**src/rtl/pic_pkg.sv**
```systemverilog
// Shared constants and types for the 8259-style control logic.
package pic_pkg;

    localparam int unsigned IRQ_W = 8;
    localparam int unsigned LVL_W = 3;

    // Strobe bit positions inside icw_wr[4:1] / ocw_wr[3:1]
    localparam int unsigned ICW1 = 1;
    localparam int unsigned ICW2 = 2;
    localparam int unsigned ICW3 = 3;
    localparam int unsigned ICW4 = 4;
    localparam int unsigned OCW1 = 1;
    localparam int unsigned OCW2 = 2;
    localparam int unsigned OCW3 = 3;

    // OCW2 command field din[7:5]
    localparam logic [2:0] EOI_NS = 3'b001;
    localparam logic [2:0] EOI_SP = 3'b011;

    typedef enum logic [1:0] {
        IDLE       = 2'd0,
        WAIT_INTA1 = 2'd1,
        WAIT_INTA2 = 2'd2
    } pic_state_t;

    // One-hot mask for an interrupt level
    function automatic logic [IRQ_W-1:0] lvl_mask(input logic [LVL_W-1:0] lvl);
        return IRQ_W'(1) << lvl;
    endfunction

endpackage

```
**src/rtl/pic_control_logic_if.sv**
```systemverilog
// Bundle between the read/write block / CPU side (master) and the control logic (slave).
interface pic_control_logic_if;
    import pic_pkg::*;

    logic [IRQ_W-1:0] din;
    logic [4:1]       icw_wr;
    logic [3:1]       ocw_wr;
    logic             end_of_init;
    logic [IRQ_W-1:0] ir;
    logic             inta_n;
    logic             int_out;
    logic [IRQ_W-1:0] vector_out;
    logic             vector_en;
    logic [IRQ_W-1:0] irr;
    logic [IRQ_W-1:0] isr;
    logic [IRQ_W-1:0] imr;
    logic             read_isr;

    modport master (
        output din, icw_wr, ocw_wr, end_of_init, ir, inta_n,
        input  int_out, vector_out, vector_en, irr, isr, imr, read_isr
    );

    modport slave (
        input  din, icw_wr, ocw_wr, end_of_init, ir, inta_n,
        output int_out, vector_out, vector_en, irr, isr, imr, read_isr
    );

endinterface

```
**src/rtl/pic_priority_resolver.sv**
```systemverilog
// Fully-nested fixed priority (IR0 highest) over registered irr/isr/imr.
module pic_priority_resolver
    import pic_pkg::*;
(
    input  logic [IRQ_W-1:0] i_irr,
    input  logic [IRQ_W-1:0] i_imr,
    input  logic [IRQ_W-1:0] i_isr,
    output logic             o_winner_valid,
    output logic [LVL_W-1:0] o_winner_idx,
    output logic [LVL_W-1:0] o_highest_isr_idx
);

    logic [IRQ_W-1:0] w_cand;
    logic [LVL_W-1:0] w_win;
    logic [LVL_W-1:0] w_isr_low;

    // Lowest-index unmasked request and lowest-index in-service level
    always_comb begin
        w_cand    = i_irr & ~i_imr;
        w_win     = '0;
        w_isr_low = '0;
        for (int i = IRQ_W - 1; i >= 0; i--) begin
            if (w_cand[i]) w_win     = LVL_W'(i);
            if (i_isr[i])  w_isr_low = LVL_W'(i);
        end
    end

    assign o_winner_valid    = (|w_cand) && ((i_isr == '0) || (w_win < w_isr_low));
    assign o_winner_idx      = w_win;
    assign o_highest_isr_idx = w_isr_low;

endmodule

```
**src/rtl/pic_control_logic.sv**
```systemverilog
// IRR/ISR/IMR registers, IR sampling and the two-pulse INTA sequence.
module pic_control_logic
    import pic_pkg::*;
#(
    parameter int unsigned IR_SYNC_STAGES = 2
) (
    input  logic                clk,
    input  logic                rst_n,
    pic_control_logic_if.slave  bus
);

    localparam int unsigned SYNC_N = (IR_SYNC_STAGES < 1) ? 1 : IR_SYNC_STAGES;

    logic [IRQ_W-1:0] r_ir_sync [SYNC_N];
    logic [IRQ_W-1:0] r_ir_prev;
    logic             r_inta_q;
    pic_state_t       r_state;
    logic             r_ltim;
    logic             r_aeoi;
    logic [4:0]       r_vec_base;
    logic [LVL_W-1:0] r_lvl;
    logic             r_spurious;
    logic [IRQ_W-1:0] r_lvl_blk;
    logic [IRQ_W-1:0] r_irr;
    logic [IRQ_W-1:0] r_isr;
    logic [IRQ_W-1:0] r_imr;
    logic             r_read_isr;
    logic             r_int_out;
    logic [IRQ_W-1:0] r_vector_out;
    logic             r_vector_en;

    logic [IRQ_W-1:0] w_ir_s;
    logic             w_win_valid_raw;
    logic             w_win_valid;
    logic [LVL_W-1:0] w_win_idx;
    logic [LVL_W-1:0] w_isr_low;
    logic             w_inta_fall;
    logic             w_inta_rise;
    logic             w_take;
    logic             w_inta2_end;
    logic [IRQ_W-1:0] w_inta_set;
    logic [IRQ_W-1:0] w_eoi_clr;
    logic [IRQ_W-1:0] w_aeoi_clr;
    logic [IRQ_W-1:0] w_isr_next;
    logic [IRQ_W-1:0] w_blk_next;
    logic [IRQ_W-1:0] w_irr_next;
    logic             w_unused;

    // ICW3 is meaningless in single mode
    assign w_unused = bus.icw_wr[ICW3];

    // Synchronizer chain for the asynchronous ir lines
    always_ff @(posedge clk) begin
        if (!rst_n) begin
            for (int unsigned s = 0; s < SYNC_N; s++) r_ir_sync[s] <= '0;
        end else begin
            r_ir_sync[0] <= bus.ir;
            for (int unsigned s = 1; s < SYNC_N; s++) r_ir_sync[s] <= r_ir_sync[s-1];
        end
    end

    assign w_ir_s = r_ir_sync[SYNC_N-1];

    pic_priority_resolver u_resolver (
        .i_irr             (r_irr),
        .i_imr             (r_imr),
        .i_isr             (r_isr),
        .o_winner_valid    (w_win_valid_raw),
        .o_winner_idx      (w_win_idx),
        .o_highest_isr_idx (w_isr_low)
    );

    assign w_win_valid = w_win_valid_raw & bus.end_of_init;

    // Next-state terms for irr/isr, including same-cycle EOI/INTA interaction
    always_comb begin
        w_inta_fall = r_inta_q & ~bus.inta_n;
        w_inta_rise = ~r_inta_q & bus.inta_n;
        w_take      = (r_state == WAIT_INTA1) && w_inta_fall && w_win_valid;
        w_inta2_end = (r_state == WAIT_INTA2) && r_vector_en && w_inta_rise;
        w_inta_set  = w_take ? lvl_mask(w_win_idx) : '0;

        w_eoi_clr = '0;
        if (bus.ocw_wr[OCW2]) begin
            case (bus.din[7:5])
                EOI_NS:  if (r_isr != '0) w_eoi_clr = lvl_mask(w_isr_low);
                EOI_SP:  w_eoi_clr = lvl_mask(bus.din[2:0]);
                default: w_eoi_clr = '0;
            endcase
        end

        w_aeoi_clr = (w_inta2_end && r_aeoi && !r_spurious) ? lvl_mask(r_lvl) : '0;
        w_isr_next = (r_isr & ~w_eoi_clr & ~w_aeoi_clr) | w_inta_set;

        // Level mode: an acknowledged line stays out of irr until it drops
        w_blk_next = (r_lvl_blk & w_ir_s) | w_inta_set;
        if (r_ltim) w_irr_next = w_ir_s & ~w_blk_next;
        else        w_irr_next = (r_irr & ~w_inta_set) | (w_ir_s & ~r_ir_prev);
    end

    // Register file, INTA FSM and registered outputs; ICW1 overrides everything
    always_ff @(posedge clk) begin
        if (!rst_n) begin
            r_ir_prev    <= '0;
            r_inta_q     <= 1'b1;
            r_state      <= IDLE;
            r_ltim       <= 1'b0;
            r_aeoi       <= 1'b0;
            r_vec_base   <= '0;
            r_lvl        <= '0;
            r_spurious   <= 1'b0;
            r_lvl_blk    <= '0;
            r_irr        <= '0;
            r_isr        <= '0;
            r_imr        <= '0;
            r_read_isr   <= 1'b0;
            r_int_out    <= 1'b0;
            r_vector_out <= '0;
            r_vector_en  <= 1'b0;
        end else begin
            r_inta_q  <= bus.inta_n;
            r_ir_prev <= w_ir_s;
            r_irr     <= w_irr_next;
            r_isr     <= w_isr_next;
            r_lvl_blk <= w_blk_next;

            if (bus.ocw_wr[OCW1]) r_imr <= bus.din;
            if (bus.ocw_wr[OCW3] && bus.din[1]) r_read_isr <= bus.din[0];
            if (bus.icw_wr[ICW2]) r_vec_base <= bus.din[7:3];
            if (bus.icw_wr[ICW4]) r_aeoi <= bus.din[1];

            case (r_state)
                IDLE: begin
                    if (w_win_valid) begin
                        r_int_out <= 1'b1;
                        r_state   <= WAIT_INTA1;
                    end
                end
                WAIT_INTA1: begin
                    if (w_inta_fall) begin
                        r_lvl      <= w_take ? w_win_idx : '1;
                        r_spurious <= ~w_take;
                        r_int_out  <= 1'b0;
                        r_state    <= WAIT_INTA2;
                    end
                end
                WAIT_INTA2: begin
                    if (w_inta_fall) begin
                        r_vector_out <= {r_vec_base, r_lvl};
                        r_vector_en  <= 1'b1;
                    end else if (w_inta2_end) begin
                        r_vector_en <= 1'b0;
                        r_state     <= IDLE;
                    end
                end
                default: r_state <= IDLE;
            endcase

            if (bus.icw_wr[ICW1]) begin
                r_ltim      <= bus.din[3];
                r_irr       <= '0;
                r_isr       <= '0;
                r_imr       <= '0;
                r_lvl_blk   <= '0;
                r_ir_prev   <= '0;
                r_state     <= IDLE;
                r_int_out   <= 1'b0;
                r_vector_en <= 1'b0;
            end
        end
    end

    assign bus.int_out    = r_int_out;
    assign bus.vector_out = r_vector_out;
    assign bus.vector_en  = r_vector_en;
    assign bus.irr        = r_irr;
    assign bus.isr        = r_isr;
    assign bus.imr        = r_imr;
    assign bus.read_isr   = r_read_isr;

endmodule

```
**src/flat_wrapper.sv**
```systemverilog
// flat-port wrapper written by rule: the top's interface ports become plain ports
module pic_control_logic_flat import pic_pkg::*;
#(
    parameter int unsigned IR_SYNC_STAGES = 2
)
  (clk, rst_n, bus_din, bus_icw_wr, bus_ocw_wr, bus_end_of_init, bus_ir, bus_inta_n, bus_int_out, bus_vector_out, bus_vector_en, bus_irr, bus_isr, bus_imr, bus_read_isr);
  pic_control_logic_if bus_i ();
  input  logic clk;
  input  logic rst_n;
  input wire logic [$bits(bus_i.din)-1:0] bus_din;
  input wire logic [$bits(bus_i.icw_wr)-1:0] bus_icw_wr;
  input wire logic [$bits(bus_i.ocw_wr)-1:0] bus_ocw_wr;
  input wire logic [$bits(bus_i.end_of_init)-1:0] bus_end_of_init;
  input wire logic [$bits(bus_i.ir)-1:0] bus_ir;
  input wire logic [$bits(bus_i.inta_n)-1:0] bus_inta_n;
  output wire logic [$bits(bus_i.int_out)-1:0] bus_int_out;
  output wire logic [$bits(bus_i.vector_out)-1:0] bus_vector_out;
  output wire logic [$bits(bus_i.vector_en)-1:0] bus_vector_en;
  output wire logic [$bits(bus_i.irr)-1:0] bus_irr;
  output wire logic [$bits(bus_i.isr)-1:0] bus_isr;
  output wire logic [$bits(bus_i.imr)-1:0] bus_imr;
  output wire logic [$bits(bus_i.read_isr)-1:0] bus_read_isr;
  assign bus_i.din = bus_din;
  assign bus_i.icw_wr = bus_icw_wr;
  assign bus_i.ocw_wr = bus_ocw_wr;
  assign bus_i.end_of_init = bus_end_of_init;
  assign bus_i.ir = bus_ir;
  assign bus_i.inta_n = bus_inta_n;
  assign bus_int_out = bus_i.int_out;
  assign bus_vector_out = bus_i.vector_out;
  assign bus_vector_en = bus_i.vector_en;
  assign bus_irr = bus_i.irr;
  assign bus_isr = bus_i.isr;
  assign bus_imr = bus_i.imr;
  assign bus_read_isr = bus_i.read_isr;
  pic_control_logic #(.IR_SYNC_STAGES(IR_SYNC_STAGES)) u_core (.clk(clk), .rst_n(rst_n), .bus(bus_i));
endmodule
```
**config.mk**
```make
export PLATFORM = asap7
export DESIGN_NAME = pic_control_logic_flat
export DESIGN_NICKNAME = d
export VERILOG_FILES = /design/src/rtl/pic_pkg.sv /design/src/rtl/pic_control_logic_if.sv /design/src/rtl/pic_priority_resolver.sv /design/src/rtl/pic_control_logic.sv /design/src/flat_wrapper.sv
export SDC_FILE = /design/constraint.sdc
export NUM_CORES = 1
export LEC_CHECK = 0
export BUFFER_PORTS_ARGS = -buffer_cell BUFx2_ASAP7_75t_R
export CORE_UTILIZATION = 45
export CORNER = BC
export DETAILED_ROUTE_END_ITERATION = 10
export GPL_TIMING_DRIVEN = 0
export PLACE_DENSITY_LB_ADDON = 0.12
export SLEW_MARGIN = 20
export SYNTH_ARGS = -nofsm -noshare
export SYNTH_HDL_FRONTEND = slang
export SYNTH_SLANG_ARGS = --single-unit
```
**constraint.sdc**
```tcl
# times in ps, capacitances in fF
create_clock -name clk -period 520 [get_ports clk]
set_clock_uncertainty 15 [all_clocks]
set_input_delay 26 -clock clk [delete_from_list [all_inputs] [get_ports clk]]
set_output_delay 26 -clock clk [all_outputs]
set_load 2 [all_outputs]
```
==> results.py, run 1 <==
metrics = {
    "routing": {
        "routedWlPerCell_um": 1.86,
        "wirelength_mm": 1.15,
        "drt_iter0_markers": 75,
        "ant_nets": 0,
        "route.vias.total": 4132,
        "routed_via_density": 6.69,
        "drc": 0,
        "first_pass_iters": 4,
    },
    "worst_setup_path": {
        "slowest_delay_ps": 50,
        "crit_top_cell": "OA21x2",
        "start_kind": "register",
        "crit_chain": "INVx2 -> AOI22x1 -> AO33x2 -> AO21x2 -> AOI211x1 -> OA21x2 -> BUFx6f -> AND3x1 -> OA21x2",
        "cp.buffers_inverters": 2,
        "worstPathArrival_ps": 275,
        "cp_max_fo": 10,
        "critPathRequiredTime_ps": 547,
        "reg2reg_slack_ps": 272,
        "slowest_stage": "DFFHQNx1",
        "critPathTopFamily": "compound AO/OA/AOI/OAI gates",
        "path_class": "register to register",
        "cp-end-kind": "register",
    },
    "synth": {
        "ys_seq_area_share_pct": 43.7,
        "syn-num-nets": 445,
        "ys_types": 30,
        "syn-cell-area_um2": 54.0,
        "yosys_register_bits": 81,
        "ys_warn_count": 1,
        "async_flop_share_pct": 0,
        "synth_ff_type": "DFFHQNx1",
        "syn_avg_cell_area_um2": 0.129,
        "syn_inst": 418,
    },
    "power": {
        "ir_worst_vdd_mv": 3.13,
        "p_leak_nw": 41.2,
        "power_density_nw_per_um2": 7440,
    },
    "clock_tree": {
        "numCtsBuffers": 9,
        "cts_root_buffer": "BUFx4",
        "htreeDepth": 3,
        "clk_pin_slew_ps": 20,
        "cts_sinks": 81,
        "clock_path_buffers": 2,
        "insertion_delay_ps": 48,
        "cts_tree": "built",
    },
    "global_route": {
        "grt_start_max_net_pins": 14,
        "grt_overflow": 0,
        "grtUsageTotal_pct": 8.59,
        "grt_pass1_vias": 3793,
        "grt_pass1_wl_mm": 1.82,
    },
    "floorplan": {
        "core_um2": 118,
        "die_h_um": 13.0,
        "die_x_um": 13.0,
        "die-area_um2": 168,
        "start_util_pct": 45.9,
        "rows": 40,
        "ioPinCount": 62,
    },
    "layout": {
        "nets": 560,
        "areaGrowthSynthToFinish_pct": 22.1,
        "drive_gt1_share_pct": 44.1,
        "n_antenna_cell": 0,
        "final_common_cell": "BUFx2",
        "final_cell_mix": "125 x BUFx2, 81 x DFFHQNx1, 62 x INVx1",
    },
    "placed_design": {
        "post-dp-hpwl_um": 867,
        "io_buffers": 58,
        "gp_congestion": 0.575,
    },
    "sta": {
        "slew_viol_final": 0,
        "finalHoldViolations": 0,
        "timing.slew.headroom_pct": 81.7,
        "period_needed_ps": 248,
        "setup_viol": 0,
        "post-route-period-util_pct": 47.7,
        "worst_pin_slew_ps": 58.5,
        "tns_ps": 0,
        "holdWs_ps": 2.21,
        "fmax_ghz": 4.03,
        "rsz0062_at_grt": "no",
    },
    "run_status": {
        "outcome": "finished, final reports clean",
    },
    "job": {
        "cap_violations": 0,
    },
    "hold_path": {
        "hp-class": "primary input to register",
    },
}
[worst reg2reg max path, stage delays in order (launching register included)]
cell and delay (ps):
DFFHQNx1 50, INVx2 15, AOI22x1 11, AO33x2 29
AO21x2 27, AOI211x1 17, OA21x2 21, BUFx6f 15
AND3x1 25, OA21x2 18
[state kept, by name, summed over array words and instances, names as in the netlist]
register / count
u_core.bus.vector_en: 1
u_core.bus.read_isr: 1
u_core.r_aeoi: 1
u_core.bus.isr: 8
u_core.r_state: 2
u_core.bus.int_out: 1
u_core.bus.vector_out: 8
u_core.bus.imr: 8
u_core.r_spurious: 1
u_core.r_lvl_blk: 8
u_core.r_lvl: 3
u_core.r_ltim: 1
u_core.bus.irr: 8
u_core.r_vec_base: 5
u_core.r_inta_q: 1
u_core.r_ir_prev: 8
u_core.r_ir_sync: 16
[worst paths after layout]
| path | start | end | depth (start not counted) |
|---|---|---|---|
| min reg2reg | u_core.r_ir_sync[0][5]$_SDFF_PN0_ | u_core.r_ir_sync[0][13]$_SDFF_PN0_ | 1 |
| min | bus_din[0] | u_core.bus.imr[0]$_SDFFE_PP0P_ | 4 |
| max reg2reg | u_core.bus.irr[2]$_SDFF_PP0_ | u_core.bus.isr[7]$_SDFF_PP0_ | 9 |
| max | u_core.bus.irr[2]$_SDFF_PP0_ | u_core.bus.isr[7]$_SDFF_PP0_ | 9 |
[power by group]
part / switching [mW] / internal, mW
Combinational: 0.0355 / 0.0324
Clock: 0.0856 / 0.0901
Sequential: 0.00542 / 0.241
[synthesized netlist by cell type (2+ instances only)]
master	n	area [um^2]
AND2x2	25	2.19
AND3x1	26	2.27
AND4x1	7	0.714
AO21x1	15	1.31
AO221x1	2	0.292
AO22x1	4	0.525
AO32x1	12	1.40
AO33x2	4	0.583
AOI211x1	8	1.40
AOI21x1	7	0.816
AOI22x1	9	1.31
BUFx2	18	1.31
DFFHQNx1	81	23.6
INVx1	62	2.71
INVx2	6	0.350
NAND2x1	33	2.89
NOR2x1	27	2.36
OA211x2	34	3.97
OA21x2	22	2.25
OR2x2	3	0.262
OR3x1	4	0.350
[area by class of cell]
type	count	area (um^2)
flip-flops and latches	81	23.6
repair buffers	104	7.58
inverters	69	3.13
fillers	665	51.9
clock inverters	2	0.204
clock buffers	14	1.81
well taps	80	2.33
plain buffers	20	1.55
multi-input cells	248	25.7
[kinds of logic after synthesis]
kind of cell	synth area share [%]
buffers and inverters	8.66
flip-flops	43.7
AO/OA/AOI/OAI	26.8
AND/OR/NAND/NOR	20.8
[repair_timing]
| action | 4_1_cts | 5_1_grt |
|---|---|---|
| endpoints found under the hold margin | 33 | 0 |
| endpoints found under the setup margin | 0 | 0 |
| setup buffers | 0 | 0 |
| resized for setup | 0 | 0 |
| hold buffers | 46 | 0 |
[through the flow]
stage               total power, mW  instance area, um^2  util, %  setup slack, ps  std cells
global placement              0.316                 60.6     51.4              270        556
finish                        0.490                 65.9     56.0              272        618
floorplan                     0.301                 54.0        -              285        418
CTS                           0.492                 65.9     56.0              272        618
global route                  0.503                 65.9     56.0              264        618
detailed placement            0.316                 60.6     51.4              269        556
[routing by layer]
| layer | vias to the layer above | GRT usage [%] | routed length, um |
|---|---|---|---|
| M7 | - | 0 | 0 |
| M6 | 0 | 0 | 0 |
| M5 | 0 | 2.64 | 35 |
| M4 | 46 | 2.92 | 106 |
| M3 | 252 | 16.5 | 532 |
| M2 | 2166 | 20.0 | 474 |
| M1 | 1668 | - | - |
(Power assumes the default switching activity.)
==> inputs of run 2 (changes only) <==
Settings changed: ABC_AREA from default to 1.
Clock period 520 ps to 250 ps, I/O delays scaled along.
==> run 2 against run 1 <==
Against the previous run:
- sequential share of layout area is 3.3 points lower
- utilization is 2.8 points higher
- worst setup slack worse by 260 ps
- non-clock buffer count is 41 higher
- worst hold slack better by 0.32 ps
- clock-buffer cell count is 4 lower
- synthesized area is 5.0% higher
- flip-flop and latch count stayed put
- combinational power grew to 2.5 times the previous value
- routed wire length is 2.5% higher
- critical path type unchanged
==> results.py, run 2 <==
metrics = {
    "run_status": {
        "outcome": "finished, final reports clean",
    },
    "worst_setup_path": {
        "start_kind": "register",
        "critPathRequiredTime_ps": 278,
        "cp_max_fo": 6,
        "r2r_cells": 12,
        "worstPathArrival_ps": 270,
        "path_class": "register to register",
        "cp-end-kind": "register",
    },
    "layout": {
        "multiInputGateArea_um2": 27.9,
        "fillCellCount": 683,
        "seq_area_um2": 23.6,
        "regMostFlops": "u_core.r_ir_sync",
        "stdcell_area_um2": 72.7,
        "final_util_pct": 58.7,
        "nets": 638,
        "final_cell_mix": "144 x BUFx2, 79 x DFFHQNx1, 68 x INVx1",
        "n_antenna_cell": 0,
        "areaGrowthSynthToFinish_pct": 28.1,
        "instances_no_fill": 698,
        "largest_reg_flops": 16,
        "drive_gt1_share_pct": 42.0,
        "final_common_cell": "BUFx2",
    },
    "routing": {
        "ant_nets": 0,
        "drt_iter0_markers": 56,
        "routed_via_density": 6.13,
        "route.vias.total": 4281,
        "first_pass_iters": 4,
        "drc": 0,
        "wirelength_mm": 1.18,
        "routedWlPerCell_um": 1.69,
    },
    "placed_design": {
        "dpl-instance-area_um2": 63.3,
        "post-dp-hpwl_um": 866,
        "gp_congestion": 0.550,
        "post-place-cells": 588,
        "place_ws_ps": -9.16,
        "io_buffers": 57,
    },
    "floorplan": {
        "die-area_um2": 175,
        "rows": 41,
        "start_util_pct": 45.8,
        "core_um2": 124,
        "die_x_um": 13.2,
        "ioPinCount": 62,
        "die_h_um": 13.2,
    },
    "global_route": {
        "grtUsageTotal_pct": 8.41,
        "grt_pass1_vias": 4087,
        "grt_start_max_net_pins": 17,
        "grt_pass1_wl_mm": 1.87,
        "grt_overflow": 0,
    },
    "sta": {
        "holdWs_ps": 2.53,
        "setup_viol": 0,
        "timing.slew.headroom_pct": 73.6,
        "post-route-period-util_pct": 96.8,
        "fmax_ghz": 4.13,
        "rsz0062_at_grt": "yes",
        "slew_viol_final": 0,
        "period_needed_ps": 242,
        "finalWorstSetupSlack_ps": 8.04,
        "finalHoldViolations": 0,
        "worst_pin_slew_ps": 84.4,
        "tns_ps": 0,
    },
    "synth": {
        "ys_warn_count": 1,
        "syn_avg_cell_area_um2": 0.126,
        "ys_types": 29,
        "syn-num-nets": 476,
        "syn-cell-area_um2": 56.7,
        "syn_inst": 449,
        "synth_most_common_cell": "DFFHQNx1",
        "ys_seq_area_share_pct": 41.6,
        "yosys_register_bits": 81,
        "synth_area_leaders": "DFFHQNx1 42%, AOI21x1 8.0%, NOR2x1 7.9%, NAND2x1 6.5%, INVx1 5.2%",
        "synth_common_cells": "81 x DFFHQNx1, 68 x INVx1, 51 x NOR2x1",
        "synth_ff_type": "DFFHQNx1",
        "synth_top_cell_by_area": "DFFHQNx1",
        "synth_top_area_share_pct": 41.6,
        "async_flop_share_pct": 0,
    },
    "power": {
        "power_mw": 1.06,
        "ir_worst_vdd_mv": 7.18,
        "p_leak_nw": 46.3,
        "power_density_nw_per_um2": 14500,
    },
    "clock_tree": {
        "cts_tree": "built",
        "insertion_delay_ps": 50,
        "htreeDepth": 3,
        "numCtsBuffers": 9,
        "clock_path_buffers": 2,
        "cts_root_buffer": "BUFx4",
        "clk_pin_slew_ps": 23,
        "cts_sinks": 81,
    },
    "hold_path": {
        "hp-class": "primary input to register",
        "whs_path_depth": 5,
    },
    "job": {
        "cap_violations": 0,
    },
}
-- run 2: cell types whose count changed after synthesis, sizes merged, moves of 13 or more --
cell	previous run	this run
AND2	25	11
OAI21	0	17
NOR2	27	55
AOI21	7	39
NAND2	33	46
OA211	34	16
-- run 2: final timing paths --
| check | from | endpoint | slack [ps] |
|---|---|---|---|
| setup / recovery | u_core.bus.isr[6]$_SDFF_PP0_ | u_core.bus.irr[4]$_SDFF_PP0_ | 8 |
| hold / removal | bus_din[2] | u_core.bus.isr[6]$_SDFF_PP0_ | 3 |
| setup reg to reg | u_core.bus.isr[6]$_SDFF_PP0_ | u_core.bus.irr[4]$_SDFF_PP0_ | 8 |
| hold reg to reg | u_core.r_ir_sync[0][4]$_SDFF_PN0_ | u_core.r_ir_sync[0][12]$_SDFF_PN0_ | 16 |
-- run 2: kinds of logic after synthesis --
kind of cell           Yosys count  synth area share [%]
and+or+nand+nor                151                  24.9
AOI/OAI and AO/OA              124                  24.4
buffers and inverters           93                  9.12
DFF                             81                  41.6
-- run 2: metal layers --
layer  routed length (um)  share of wire [%]  vias to the layer above  track usage (%)
M4                     82                7.0                       46             2.47
M7                      0                  0                        -                0
M6                      0                  0                        0                0
M1                      -                  -                     1777                -
M2                    478                 41                     2281             18.7
M3                    575                 49                      177             16.7
M5                     42                3.6                        0             3.40
-- run 2: final cells by class --
cell class,instances,share of cell area [%]
Sequential cell,81,32.5
Tap cell,82,3.29
Inverter,79,5.14
Clock inverter,6,1.24
Clock buffer,10,1.87
Buffer,14,1.99
Multi-Input combinational cell,275,38.4
Timing Repair Buffer,151,15.5
-- run 2: critical path, cell delays in order (launching register included) --
cell and delay, ps:
DFFHQNx2 54, INVx4 8, OAI21x1 8, NAND2x1 10, AOI21x1 13, OAI21x1 17, NOR2x1 11, AOI21x1 17
NOR3x2 22, BUFx12f 20, AOI21x1 13, AOI21x1 12, NOR2x2 8
-- run 2: what timing repair did --
action	in CTS	in global routing
hold buffers	76	2
pin swaps	0	5
setup buffers	2	13
cloned	0	1
endpoints found under the hold margin	58	5
setup endpoints to repair	7	8
resized for setup	2	1
-- run 2: report_power, final --
part | internal [mW] | switching (mW) | leakage [nW]
Clock | 0.163 | 0.212 | 1.71
Combinational | 0.0743 | 0.0958 | 31.3
Sequential | 0.501 | 0.0105 | 13.3
Total | 0.738 | 0.318 | 46.3
==> inputs of run 3 (changes only) <==
Settings changed: SYNTH_HIERARCHICAL from default to 1, SYNTH_MINIMUM_KEEP_SIZE from default to 0.
==> run 3 against run 2 <==
Against the previous run:
- the flow now finishes with violations (negative setup slack)
- worst setup slack lost 35 ps
- sequential power shrank 0.8%
- routed wire length grew 9.7%
- synthesized area grew 8.8%
- flip-flop and latch count is the same
- critical path depth grew 4
- final area grew 12%
- synthesized cell count grew 9.8%
==> results.py, run 3 <==
metrics = {
    "clock_tree": {
        "htreeDepth": 3,
        "clk_pin_slew_ps": 20,
        "cts_tree": "built",
        "cts_root_buffer": "BUFx4",
        "numCtsBuffers": 9,
        "clock_path_buffers": 2,
        "insertion_delay_ps": 48,
        "cts_sinks": 81,
    },
    "sta": {
        "post-route-period-util_pct": 111,
        "timing.slew.headroom_pct": 72.2,
        "finalWorstSetupSlack_ps": -26.7,
        "holdWs_ps": 0.997,
        "rsz0062_at_grt": "yes",
        "period_needed_ps": 277,
        "setup_viol": 28,
        "slew_viol_final": 0,
        "finalHoldViolations": 0,
        "fmax_ghz": 3.61,
        "worst_pin_slew_ps": 88.9,
    },
    "synth": {
        "syn-num-nets": 520,
        "syn_inst": 493,
        "syn-cell-area_um2": 61.7,
        "synth_top_area_share_pct": 38.3,
        "ys_types": 31,
        "yosys_register_bits": 81,
        "synth_top_cell_by_area": "DFFHQNx1",
        "synth_comb_area_leader": "simple AND/OR/NAND/NOR gates",
        "synth_xor_area_share_pct": 0.284,
        "synth_ff_type": "DFFHQNx1",
        "synth_common_cells": "82 x INVx1, 81 x DFFHQNx1, 64 x NAND2x1",
        "ys_warn_count": 34,
        "syn_avg_cell_area_um2": 0.125,
        "synth_simple_gate_area_share_pct": 30.4,
        "synthAdderAreaFrac_pct": 0,
        "synth_compound_area_share_pct": 22.2,
        "synth_area_leaders": "DFFHQNx1 38%, AOI21x1 9.8%, NAND2x1 9.1%, NOR2x1 6.2%, INVx1 5.8%",
        "synth_most_common_cell": "INVx1",
        "async_flop_share_pct": 0,
        "ys_seq_area_share_pct": 38.3,
    },
    "global_route": {
        "grtUsagem3_pct": 17.8,
        "grt_start_max_net_pins": 14,
        "grt_pass1_vias": 4519,
        "grt_use_m2_pct": 19.7,
        "grt_pass1_wl_mm": 2.11,
        "top_usage_layer": "M2",
        "m4_usage_pct": 1.50,
        "grtUsageTotal_pct": 8.69,
        "grt_overflow": 0,
    },
    "placed_design": {
        "post-dp-hpwl_um": 974,
        "io_buffers": 57,
        "gp_congestion": 0.566,
    },
    "routing": {
        "routed_via_density": 5.96,
        "wl_m2_um": 533,
        "drt_iter0_markers": 39,
        "route.vias.total": 4592,
        "wl_m3_um": 644,
        "ant_nets": 0,
        "first_pass_iters": 4,
        "drc": 0,
        "wl_m4_um": 67,
        "routedWlPerCell_um": 1.68,
        "wirelength_mm": 1.29,
    },
    "worst_setup_path": {
        "cp-end-kind": "register",
        "slowest_stage": "DFFHQNx1",
        "path_class": "register to register",
        "cp_max_fo": 8,
        "slowest_delay_ps": 45,
        "critPathRequiredTime_ps": 271,
        "critPathTopFamily": "simple AND/OR/NAND/NOR gates",
        "crit_chain": "INVx2 -> NOR2x2 -> INVx2 -> OAI21x1 -> NAND2x1 -> OAI21x1 -> NAND2x1 -> NAND2x1 -> OAI21x1 -> AOI21x1 -> NAND2x1 -> NOR3x1 -> BUFx6f -> NAND2x2 -> AOI21x1 -> OAI21x1",
        "worstPathArrival_ps": 297,
        "start_kind": "register",
        "cp.buffers_inverters": 3,
    },
    "power": {
        "ir_worst_vdd_mv": 4.84,
        "p_leak_nw": 56.2,
        "power_density_nw_per_um2": 13400,
        "power_mw": 1.10,
    },
    "floorplan": {
        "rows": 43,
        "die-area_um2": 188,
        "start_util_pct": 45.6,
        "die_h_um": 13.7,
        "die_x_um": 13.7,
        "ioPinCount": 62,
        "core_um2": 135,
    },
    "layout": {
        "nets": 706,
        "areaGrowthSynthToFinish_pct": 32.3,
        "regMostFlops": "u_core/r_ir_sync",
        "final_common_cell": "BUFx2",
        "final_cell_mix": "139 x BUFx2, 81 x DFFHQNx1, 56 x NAND2x1",
        "n_antenna_cell": 0,
        "drive_gt1_share_pct": 47.1,
        "largest_reg_flops": 16,
    },
    "hold_path": {
        "hp-class": "primary input to register",
    },
    "job": {
        "cap_violations": 0,
    },
    "run_status": {
        "outcome": "finished, violations left",
        "failed_checks": "negative setup slack",
    },
}
==> run 3: cell count changes after synthesis, sizes merged, moves of 4 or more <==
cell / change
AND3: -4
NAND3: +7
INV: +14
OA21: -24
AND4: -4
AO21: -12
NOR3: +7
OAI21: +10
AOI21: +13
AND2: +10
NAND2: +25
OA211: +7
==> run 3: metal layers <==
| metal | part of all wire (%) | up-vias |
|---|---|---|
| M1 | - | 1934 |
| M2 | 41 | 2438 |
| M3 | 50 | 172 |
| M4 | 5.2 | 48 |
| M5 | 3.6 | 0 |
| M6 | 0 | 0 |
| M7 | 0 | - |
==> run 3: final cells by class <==
class,instances,area (um^2)
plain buffers,15,1.21
well taps,86,2.51
flip-flops and latches,81,23.6
clock inverters,1,0.0729
repair buffers,175,13.7
clock buffers,15,2.38
inverters,93,4.69
fillers,757,53.8
multi-input cells,304,33.5
==> run 3: through the flow <==
step	cells	area, um^2	setup WS [ps]	setup TNS (ps)	utilization [%]
finish	770	81.6	-26.7	-452	60.3
global placement	636	68.8	-44.4	-738	50.8
detailed placement	636	68.8	-48.8	-859	50.8
CTS	762	80.6	-26.6	-463	59.5
floorplan	493	62.2	-22.5	-266	-
global route	770	81.6	-39.5	-812	60.3
==> run 3: power breakdown <==
part / total (mW) / internal [mW] / leakage, nW / switching [mW]
sequential: 0.507 / 0.500 / 13.2 / 0.00765
clock: 0.426 / 0.250 / 2.14 / 0.176
combinational: 0.164 / 0.0724 / 40.8 / 0.0918
total: 1.10 / 0.822 / 56.2 / 0.275
==> run 3: what timing repair did <==
item | CTS | global route
endpoints found under the hold margin | 52 | 2
endpoints found under the setup margin | 29 | 28
hold buffers | 69 | 2
setup buffers | 41 | 6
gates cloned | 0 | 0
pin swaps | 23 | 11
resized for setup | 20 | 6
==> run 3: worst reg2reg max path, stage delays in order, from the launching register on <==
cell	delay (ps)
DFFHQNx1	45
INVx2	12
NOR2x2	12
INVx2	8
OAI21x1	8
NAND2x1	14
OAI21x1	13
NAND2x1	11
NAND2x1	9
OAI21x1	10
AOI21x1	12
NAND2x1	19
NOR3x1	21
BUFx6f	24
NAND2x2	14
AOI21x1	9
OAI21x1	9
==> run 3: worst paths after layout <==
path,to,slack (ps),cells past startpoint,start
setup / recovery,u_core/bus.irr[2]$_SDFF_PP0_,-27,16,u_core/bus.isr[4]$_SDFF_PP0_
hold / removal,u_core/r_ltim$_SDFFE_PN0P_,1,5,bus_din[3]
setup reg to reg,u_core/bus.irr[2]$_SDFF_PP0_,-27,16,u_core/bus.isr[4]$_SDFF_PP0_
hold reg to reg,u_core/r_ir_sync[0][11]$_SDFF_PN0_,15,1,u_core/r_ir_sync[0][3]$_SDFF_PN0_
==> run 3: cell families (layout without fill, tap and decap cells) <==
group / Yosys count / in the layout
xor+xnor: 1 / 1
buf+inv: 108 / 299
compound gates: 115 / 115
simple gates: 188 / 188
flops: 81 / 81
